[src/rtl/icache_tag_valid_ram.sv]
// Tag + valid storage for a 32-set direct-mapped I-cache, with built-in tag compare.
// Latency: reads and hit are combinational; writes take effect on the rising clk edge.
// Backpressure: none; the array accepts a write on every edge and never stalls the controller.
module icache_tag_valid_ram #(
   parameter int INDEX_W = 5,
   parameter int TAG_W   = 23
) (
   input  logic               clk,
   input  logic               reset,
   input  logic [INDEX_W-1:0] index,
   input  logic               tag_wr,
   input  logic [TAG_W-1:0]   tag_wr_data,
   input  logic               val_wr,
   input  logic               val_wr_data,
   input  logic [TAG_W-1:0]   cmp_tag,
   output logic [TAG_W-1:0]   tag_out,
   output logic               val_out,
   output logic               hit
);

   localparam int DEPTH = 1 << INDEX_W;

   logic [TAG_W-1:0] tag_mem [DEPTH];
   logic [DEPTH-1:0] val_mem;

   // Tag array: cleared asynchronously so no entry is ever undefined; written only when tag_wr.
   always_ff @(posedge clk or negedge reset) begin
      if (!reset) begin
         for (int i = 0; i < DEPTH; i++) begin
            tag_mem[i] <= '0;
         end
      end else if (tag_wr) begin
         tag_mem[index] <= tag_wr_data;
      end
   end

   // Valid array: independent enable so an entry can be invalidated while keeping its tag.
   always_ff @(posedge clk or negedge reset) begin
      if (!reset) begin
         val_mem <= '0;
      end else if (val_wr) begin
         val_mem[index] <= val_wr_data;
      end
   end

   // Combinational read port; no bypass, so a write shows up only after its edge.
   always_comb begin
      tag_out = tag_mem[index];
      val_out = val_mem[index];
      hit     = val_out & (tag_out == cmp_tag);
   end

endmodule

[config.mk]
export PLATFORM = ihp-sg13g2
export DESIGN_NAME = icache_tag_valid_ram
export DESIGN_NICKNAME = d
export VERILOG_FILES = /design/src/rtl/icache_tag_valid_ram.sv
export SDC_FILE = /design/constraint.sdc
export NUM_CORES = 1
export LEC_CHECK = 0
export ABC_AREA = 1
export BUFFER_PORTS_ARGS = -buffer_cell sg13g2_buf_1
export CAP_MARGIN = 10
export CORE_ASPECT_RATIO = 0.5
export CORE_MARGIN = 20
export CORE_UTILIZATION = 55
export CTS_BUF_LIST = sg13g2_buf_2
export DETAILED_ROUTE_END_ITERATION = 16
export GPL_TIMING_DRIVEN = 0
export PLACE_DENSITY = 0.74
export SLEW_MARGIN = 20
export SYNTH_ARGS = -nofsm -noshare
export SYNTH_HDL_FRONTEND = slang
export SYNTH_SLANG_ARGS = --single-unit
export TNS_END_PERCENT = 100
[constraint.sdc]
create_clock -name clk -period 1.4 [get_ports clk]
set_clock_uncertainty 0.15 [all_clocks]
set_input_delay 0.14 -clock clk [delete_from_list [all_inputs] [get_ports clk]]
set_output_delay 0.14 -clock clk [all_outputs]
set_load 0.05 [all_outputs]
==> results of run 1 <==
-- power by group --
| part | total [W] | switching (W) | internal (W) |
|---|---|---|---|
| Sequential | 0.0362 | 0.00141 | 0.0347 |
| Clock | 0.00907 | 0.00588 | 0.00319 |
| Combinational | 0.00811 | 0.00461 | 0.00350 |
| Total | 0.0533 | 0.0119 | 0.0414 |
-- flip-flops by register name, indices dropped and copies added (netlist names) --
name     count
tag_mem    736
val_mem     32
-- worst max-delay path: stages --
cell and delay [ps]:
buf_8 60, inv_2 50, nor3_2 100, buf_4 150, buf_2 210, buf_4 170
buf_1 280, nand2_1 160, nand2_2 60, nor2_2 80, nand3_1 160, nand2_1 100
nor2_2 90, nand2_2 90, nor2_2 160, nand2_2 80, nor2b_2 70, buf_8 100
-- through the flow --
step / std cells / setup slack [ps] / area [um^2] / setup TNS, ps / total power, W
6_report: 5272 / -1220 / 80500 / -40260 / 0.0533
5_1_grt: 5272 / -1380 / 80500 / -28010 / 0.0544
4_1_cts: 5225 / -1230 / 79400 / -60880 / 0.0522
3_5_place_dp: 4843 / -2610 / 74200 / -1035330 / 0.0436
3_3_place_gp: 4350 / -17340 / 70600 / - / 0.0443
2_1_floorplan: 4277 / -373 / 70100 / -373 / 0.0408
-- worst paths after layout --
kind	from	endpoint	slack, ps
hold / removal	index[3]	tag_mem[187]$_DFFE_PN0P_	80
max in group asynchronous	reset	tag_mem[673]$_DFFE_PN0P_	-500
min in group asynchronous	reset	tag_mem[361]$_DFFE_PN0P_	480
setup reg to reg	val_mem[31]$_DFFE_PN0P_	val_mem[31]$_DFFE_PN0P_	450
hold reg to reg	tag_mem[642]$_DFFE_PN0P_	tag_mem[642]$_DFFE_PN0P_	140
setup / recovery	index[3]	hit	-1220
-- cell usage in the layout (no fill, tap or decap), drive strengths merged --
cell type       n
nand3          83
nor2          257
nand2        1426
buf          1206
nor2b         289
dlygate4sd2     1
o21ai         783
xnor2           5
nor3           10
dlygate4sd1     1
nand2b          6
inv           138
a22oi         101
dlygate4sd3    82
dfrbpq        768
a21oi         116
-- per-layer routing --
layer / GRT usage (%) / vias to the layer above / part of all wire, % / wire length, um
Metal1: - / 16400 / - / -
Metal2: 36.7 / 17900 / 38 / 88400
Metal3: 32.2 / 2838 / 48 / 111000
Metal4: 2.44 / 322 / 11 / 25700
Metal5: 1.11 / - / 3.0 / 6850
-- logic make-up (layout without fill, tap and decap cells) --
family / count (synthesis) / after routing / share of synthesized area (%)
simple gates: 2071 / 2071 / 24.2
xor+xnor: 5 / 5 / 0.104
buf+inv: 433 / 1428 / 8.40
flops: 768 / 768 / 53.7
compound gates: 1000 / 1000 / 13.6
-- repair_timing --
action,CTS,global route
setup endpoints to repair,750,346
setup buffers,33,36
cloned,0,0
gates resized for setup,413,180
hold buffers,69,15
pin swaps,84,87
hold endpoints to repair,732,44
-- final cells by class --
cell class / instances / area [um^2]
plain buffers: 361 / 5470
flip-flops and latches: 768 / 37700
inverters: 72 / 463
multi-input cells: 3076 / 27200
repair buffers: 714 / 7300
fillers: 6275 / 45400
clock buffers: 215 / 1950
clock inverters: 66 / 372
==> results.md, run 1 <==
* Routability cong. at 0.533
* Final Slew Violations at 0
* Max-fanout violation count at 1
* Final WS setup at -1220 ps
* Nets at about 5,300
* Power Density at around 660 mW/mm^2
* Worst Hold Class: primary input to register
* Vias in the first global route at approximately 35,000
* Worst Path Required at about 1100 ps
* Worst-path fanout max at 8
* Failing checks: max-fanout violations, negative setup slack
* CTS H-tree lvls at 5
* RSZ-0062 raised after global routing: true
* Clock latency on the worst-skew pair at 670 ps
* Routed Antenna Nets at 0
* Tmin final at about 2600 ps
* Yosys warnings at 1
* Final setup viols at between 400 and 500
* Synth top area cells: dfrbpq_1, nand2_1, o21ai_1, nor2b_1, nand2_2
* Length in cells of the worst reg-to-reg path at 3
* Core Footprint at 0.126 mm^2
* Initial Util at approximately 56%
* Wire length per cell at around 44 um
* Rows at 66
* Cell Area, Synth at ~0.07 mm^2
* TritonCTS Buffers at about 210
* Leakage Power at around 3400 nW
* Mean area per synthesized cell at around 16 um^2
* Final core occ at between 60% and 70%
* Initial antenna violation count at 1
* CTS tree: done
* Largest net degree at the start of global routing at 17
* Crit path launch type: primary input
* Worst-path clk slew at approximately 60 ps
* Clock tree buffer depth at 4
* Drt pass-1 iters at 5
* Yosys top cell area share at 53.7%
* Max_cap viols at 0
* Final period util at 187%
* HPWL Detailed at roughly 180,000 um
* Slew headroom at between 70% and 80%
* Global-route wire length before repair at 312,000 um
* Sequential share of the synthesized area at 53.7%
* Worst setup path class: primary input to output port
* Share of post-route cells with drive strength above 1 at about 26%
* Clock root cell: buf_2
* Syn_nets at between 4,000 and 5,000
* Final Hold Viols at 0
* Yosys cell types at 25
* Crit end category: output port
* Worst VDD drop at between 0.02 and 0.03 V
* Total GRT Usage at 18.0%
* Post-synthesis register bit count at around 770
* Die area at about 0.16 mm^2
* Clock Sinks at about 770
* Vias at 37,400
* Vias/cell at 7.10
* Post-Synthesis Cells at ~4,300
* Detailed Route Iter0 Violations at 4,441
* Die Wd at between 500 and 600 um
* Final wirelength at 232,000 um
* Hold WS at between 80 and 90 ps
* Area grow syn2layout at 14.8%
* Count leader, synth: nand2_1
* Tapcells at 0
* DRC at 0
* Commonest cells post-synth: nand2_1, o21ai_1, dfrbpq_1, nor2b_1, nand2_2
* # IOs at 81
* Leading area contributor after synthesis: dfrbpq_1
* Hold depth at 10
* Chip height at 292 um
* I/O Buffers at 73
* Status: finished, violations left
* Gr ovfl total at 0
* Dominant synthesized flop cell: dfrbpq_1
* Arrival time worst endpoint at ~2300 ps
* Antenna cell count at 0
* Actual slew at the worst max-slew pin at 599 ps
* Fmax achieved at approximately 0.38 GHz
No activity file was read; power rests on OpenSTA's default activity.
==> run 2, diff against run 1 <==
- SKIP_LAST_GASP: unset -> 1
==> run 2 against run 1 <==
Net effect: the flow still finishes with violations (max-fanout violations, negative setup slack); worst setup slack got worse by 23 ps; sequential share of layout area about the same; cell area about the same; first-iteration DRC count decreased by 4.2%; cell count about the same.
==> results.md, run 2 (synthesis gave the netlist of run 1 again) <==
* Wire length per cell at 43.9 um
* Rows at between 60 and 70
* DRC at 0
* I/O Buffers at 73
* Final setup viols at around 420
* Chip height at just under 300 um
* Leakage Power at between 3000 and 4000 nW
* TritonCTS Buffers at between 200 and 250
* CTS tree: done
* Crit end category: output port
* Share of post-route cells with drive strength above 1 at roughly 25%
* Length in cells of the worst reg-to-reg path at 3
* Sw Ratio at roughly 22%
* CP Buf/Inv Count at 6
* Core Footprint at approximately 0.13 mm^2
* RSZ-0062 raised after global routing: true
* Worst R2R Setup Slack at about 460 ps
* Failing checks: max-fanout violations, negative setup slack
* Total GRT Usage at between 10% and 20%
* Seq pwr share at between 60% and 70%
* Actual slew at the worst max-slew pin at approximately 600 ps
* Commonest non-fill, non-tap cell in the layout: nand2_1
* Tmin final at 2640 ps
* Worst Hold Class: primary input to register
* Cell Count, Final, Fillers Out at around 5,300
* Initial antenna violation count at 1
* CP Depth at 20
* Hold path endpoint: tag_mem[187]$_DFFE_PN0P_
* Vias at roughly 37,000
* Switching pwr at roughly 0.012 W
* Pint at 0.0414 W
* Worst Path Required at approximately 1100 ps
* Final Hold Viols at 0
* Die Wd at ~540 um
* DP Worst Slack at -2610 ps
* Slew headroom at ~76%
* Max reg flops at between 700 and 800
* Clock root cell: buf_2
* Setup TNS at -40,660 ps
* Max_cap viols at 0
* Final WS setup at -1240 ps
* Cell family with most CP delay: simple AND/OR/NAND/NOR gates
* Largest net degree at the start of global routing at 17
* Slowest cell on crit path: buf_1
* Global-route wire length before repair at about 310,000 um
* Arrival time worst endpoint at about 2400 ps
* Commonest non-fill, non-tap cells in the layout: nand2_1, o21ai_1, dfrbpq_1
* Power Density at roughly 660 mW/mm^2
* Vias in the first global route at around 35,000
* Worst-path clk slew at roughly 60 ps
* Final period util at 189%
* Crit path launch type: primary input
* CP dominant cell by count: nand2_2
* Reg2reg end: val_mem[31]$_DFFE_PN0P_
* Max-fanout violation count at 2
* Clock tree buffer depth at 4
* Combinational group share of total power at 15.2%
* Status: finished, violations left
* Clock share of power at approximately 17%
* Hold depth at 10
* Final wirelength at 232,000 um
* Multi-input logic area at approximately 0.027 mm^2
* Worst-path fanout max at 8
* Top reg by flops: tag_mem
* Gr ovfl total at 0
* CP cell instances: buf_16 -> inv_8 -> nand2_2 -> buf_8 -> buf_8 -> buf_1 -> nor2b_1 -> nor2_2 -> nand2_2 -> nand2_2 -> nand2_2 -> nor2_2 -> nand3_1 -> nand2_1 -> nor2_2 -> nand2_2 -> nor2_2 -> nand2_2 -> nor2b_2 -> buf_8
* FILL cells at approximately 6,300
* Worst setup path class: primary input to output port
* Routability cong. at roughly 0.53
* Worst VDD drop at about 0.037 V
* Initial Util at a little under three fifths
* Biggest regs: tag_mem: 736 flops, val_mem: 32 flops
* Tapcells at 0
* CTS H-tree lvls at 5
* # IOs at between 80 and 90
* Clock latency on the worst-skew pair at 670 ps
* Clock Sinks at between 700 and 800
* Detailed Route Iter0 Violations at 4,254
* CP max stage delay at between 400 and 500 ps
* Vias/cell at 7.11
* Seq. cell area at roughly 0.038 mm^2
* Fmax achieved at 0.378 GHz
* HPWL Detailed at ~180,000 um
* Drt pass-1 iters at 7
* Nets at ~5,300
* Area grow syn2layout at 14.7%
* Placed Cells at between 4,000 and 5,000
* Die area at 0.159 mm^2
* Worst min-delay path startpoint: index[3]
* Final Slew Violations at 0
* Reg2reg start: val_mem[31]$_DFFE_PN0P_
* Routed Antenna Nets at 0
==> run 2: cell count changes in the layout (fill, tap and decap cells not counted), sizes merged <==
cell,change
buf,+2
antennanp,+2
dlygate4sd3,+1
==> run 2: power groups by stage <==
stage	combinational [W]	sequential, W	clock (W)
after floorplan	0.00469	0.0361	0
after global placement	0.00636	0.0379	0
after detailed placement	0.00705	0.0365	0
after CTS	0.00758	0.0360	0.00855
after global routing	0.00860	0.0363	0.00955
final	0.00811	0.0361	0.00908
==> run 2: per-layer routing <==
| layer | vias up | GRT usage [%] | wire [um] |
|---|---|---|---|
| Metal5 | - | 1.16 | 6560 |
| Metal1 | 16400 | - | - |
| Metal4 | 291 | 2.47 | 24700 |
| Metal2 | 18000 | 36.7 | 89700 |
| Metal3 | 2812 | 32.2 | 111000 |
==> run 2: layout make-up <==
class,instances,area share [%]
Clock inverter,66,0.462
Multi-Input combinational cell,3076,33.7
Timing Repair Buffer,717,9.15
Inverter,72,0.575
Buffer,361,6.81
Clock buffer,215,2.42
Sequential cell,768,46.8
Antenna cell,2,0.0135
==> run 2: repair_timing <==
action / CTS / global route
resized for setup: 397 / 167
setup buffers: 33 / 39
pin swaps: 79 / 86
setup endpoints to repair: 750 / 347
hold buffers: 69 / 16
hold endpoints to repair: 732 / 44
==> run 2: worst register-to-register path: stages, from the launching register on <==
cell	delay [ps]
dfrbpq_1	200
nand2_1	60
o21ai_1	40
dlygate4sd3_1	380
==> run 2: how the worst max path moves through the flow <==
stage	start	endpoint
after floorplan	index[1]	hit
after global placement	reset	tag_mem[250]$_DFFE_PN0P_
after detailed placement	index[1]	hit
after CTS	tag_mem[16]$_DFFE_PN0P_	hit
after global routing	tag_mem[444]$_DFFE_PN0P_	hit
final	index[0]	hit
==> run 2: stage by stage <==
step           hold WS, ps  total power, W  area [um^2]  utilization (%)
6_report              78.3          0.0533        80400             63.9
2_1_floorplan         87.0          0.0408        70100                -
3_3_place_gp           125          0.0443        70600             56.1
3_5_place_dp           129          0.0436        74200             59.0
5_1_grt               3.08          0.0544        80400             63.9
4_1_cts               4.17          0.0522        79300             63.0
==> run 3, diff against run 2 <==
- CORE_UTILIZATION: 55 -> 40
- PLACE_DENSITY: 0.74 -> 0.56
- SETUP_SLACK_MARGIN: unset -> 0.4
==> run 3 against run 2 <==
Net effect: the flow finishes with violations (negative hold slack, max-fanout violations, negative setup slack); cell count increased by 1.9%; global-route usage decreased by 3.3 points; flip-flop and latch count unchanged; cell area increased by 4.3%; sequential power about the same; total power increased by 1.2%; via count decreased by 4.6%; count of clock-buffer cells in the layout increased by 20; hold slack got worse by 120 ps.
==> results.md, run 3 (synthesis gave the netlist of run 1 again) <==
* Detailed Route Iter0 Violations at approximately 3,000
* HPWL Detailed at between 150,000 and 200,000 um
* Status: finished, violations left
* Clock tree buffer depth at 4
* Top reg by flops: tag_mem
* Crit path launch type: register
* Actual slew at the worst max-slew pin at between 600 and 700 ps
* Clock root cell: buf_2
* CP max stage delay at 190 ps
* Drt pass-1 iters at 5
* Vias at about 36,000
* Max-fanout violation count at 1
* Commonest non-fill, non-tap cells in the layout: nand2_1, o21ai_1, dfrbpq_1
* CP cell instances: nor2b_1 -> nor2_1 -> nand2_2 -> nand2_1 -> nand2_2 -> nor2_2 -> buf_1 -> buf_1 -> buf_1 -> buf_1 -> buf_1 -> buf_1 -> buf_1 -> nand2_2 -> nand2_2 -> nand2_2 -> nor2_2 -> nand2_2 -> nor2_2 -> nand2_2 -> nor2b_2 -> buf_8
* Initial Util at 40.7%
* Gr ovfl total at 0
* Global-route wire length before repair at around 330,000 um
* Commonest non-fill, non-tap cell in the layout: nand2_1
* Worst-path clk slew at roughly 70 ps
* Total Power at 0.0540 W
* Non-Filler Cell Area, Final at 0.0839 mm^2
* Failing checks: negative hold slack, max-fanout violations, negative setup slack
* FILL cells at around 10,000
* Vias in the first global route at roughly 35,000
* Routability cong. at approximately 0.5
* Worst R2R Setup Slack at 450 ps
* Die area at 0.212 mm^2
* Clock latency on the worst-skew pair at ~800 ps
* Seq. cell area at between 0.03 and 0.04 mm^2
* Final wirelength at ~250,000 um
* Die Wd at about 630 um
* Largest net degree at the start of global routing at 17
* Nets at ~5,300
* Rows at just under 80
* Worst setup path class: register to output port
* Tapcells at 0
* Total GRT Usage at between 10% and 20%
* Final Hold Viols at 5
* Clock Sinks at roughly 770
* Routed Antenna Nets at 0
* Crit end category: output port
* Final period util at 210%
* Chip height at 336 um
* Slew headroom at between 70% and 80%
* Wire length per cell at 46.2 um
* Area after DPL at about 0.075 mm^2
* Biggest regs: tag_mem: 736 flops, val_mem: 32 flops
* Share of post-route cells with drive strength above 1 at roughly a quarter
* Power Density at ~640 mW/mm^2
* Final Slew Violations at 0
* Worst VDD drop at ~0.034 V
* Vias/cell at approximately 6.7
* Worst Hold Class: primary input to register
* Initial antenna violation count at 2
* TritonCTS Buffers at 222
* Max_cap viols at 0
* Arrival time worst endpoint at 2650 ps
* Hold WS at -39.6 ps
* Fmax achieved at between 0.3 and 0.4 GHz
* DP Worst Slack at -2290 ps
* Max reg flops at ~740
* # IOs at 81
* Leakage Power at 6070 nW
* DRC at 0
* CTS tree: done
* Core Footprint at about 0.17 mm^2
* CTS H-tree lvls at 5
* Worst-path fanout max at 2
* Multi-input logic area at 0.0272 mm^2
* I/O Buffers at 73
* Slowest cell on crit path: dfrbpq_1
* RSZ-0062 raised after global routing: true
* Final setup viols at approximately 430
* Tmin final at around 3000 ps
* Worst Path Required at about 1100 ps
* Area grow syn2layout at 19.7%
* Final WS setup at -1540 ps
## run 3: changes by cell type in the layout (fill, tap and decap cells not counted), sizes merged
| cell | change |
|---|---|
| dlygate4sd3 | +10 |
| dlygate4sd1 | -1 |
| inv | +30 |
| buf | +62 |
| dlygate4sd2 | +1 |
| antennanp | -1 |
## run 3: report_power, final
group	switching, W	internal [W]	total (W)
Combinational	0.00460	0.00367	0.00828
Sequential	0.00134	0.0347	0.0361
Clock	0.00609	0.00352	0.00962
## run 3: area by class of cell
cell class                 instances  area share [%]
sequential                       768            44.9
multi-input combinational       3076            32.4
timing repair buffer             769            10.9
buffer                           361            8.07
clock buffer                     235            2.54
clock inverter                    96           0.638
inverter                          72           0.569
antenna                            1         0.00649
## run 3: final timing paths
path,from,end,cells after the start
hold reg to reg,tag_mem[106]$_DFFE_PN0P_,tag_mem[106]$_DFFE_PN0P_,2
min in group asynchronous,reset,tag_mem[582]$_DFFE_PN0P_,4
hold / removal,index[0],tag_mem[94]$_DFFE_PN0P_,11
setup / recovery,tag_mem[628]$_DFFE_PN0P_,hit,22
setup reg to reg,val_mem[31]$_DFFE_PN0P_,val_mem[31]$_DFFE_PN0P_,3
max in group asynchronous,reset,tag_mem[502]$_DFFE_PN0P_,7
## run 3: stage by stage
step                      utilization, %  setup TNS (ps)  instances
after floorplan                        -            -373       4277
after global placement              41.7               -       4350
after detailed placement            43.8        -1154330       4845
after CTS                           47.8          -51650       5315
after global routing                48.7          -30350       5377
final                               48.7          -46500       5378
## run 3: routing by layer
layer | up-vias | track usage, % | wire length, um
Metal1 | 16600 | - | -
Metal5 | - | 0.309 | 2060
Metal2 | 17600 | 30.9 | 107000
Metal4 | 71 | 1.28 | 16000
Metal3 | 1539 | 26.7 | 124000
## run 3: repair_timing
item	in CTS	in global routing
endpoints found under the hold margin	768	204
endpoints found under the setup margin	960	860
hold buffers	81	28
pin swaps	90	80
resized for setup	574	241
setup buffers	58	39
## run 3: critical path, delay by kind of cell (launching register included)
family        cells  cell delay [ps]
simple gates     14             1040
flops             1              190
buf+inv           8              600
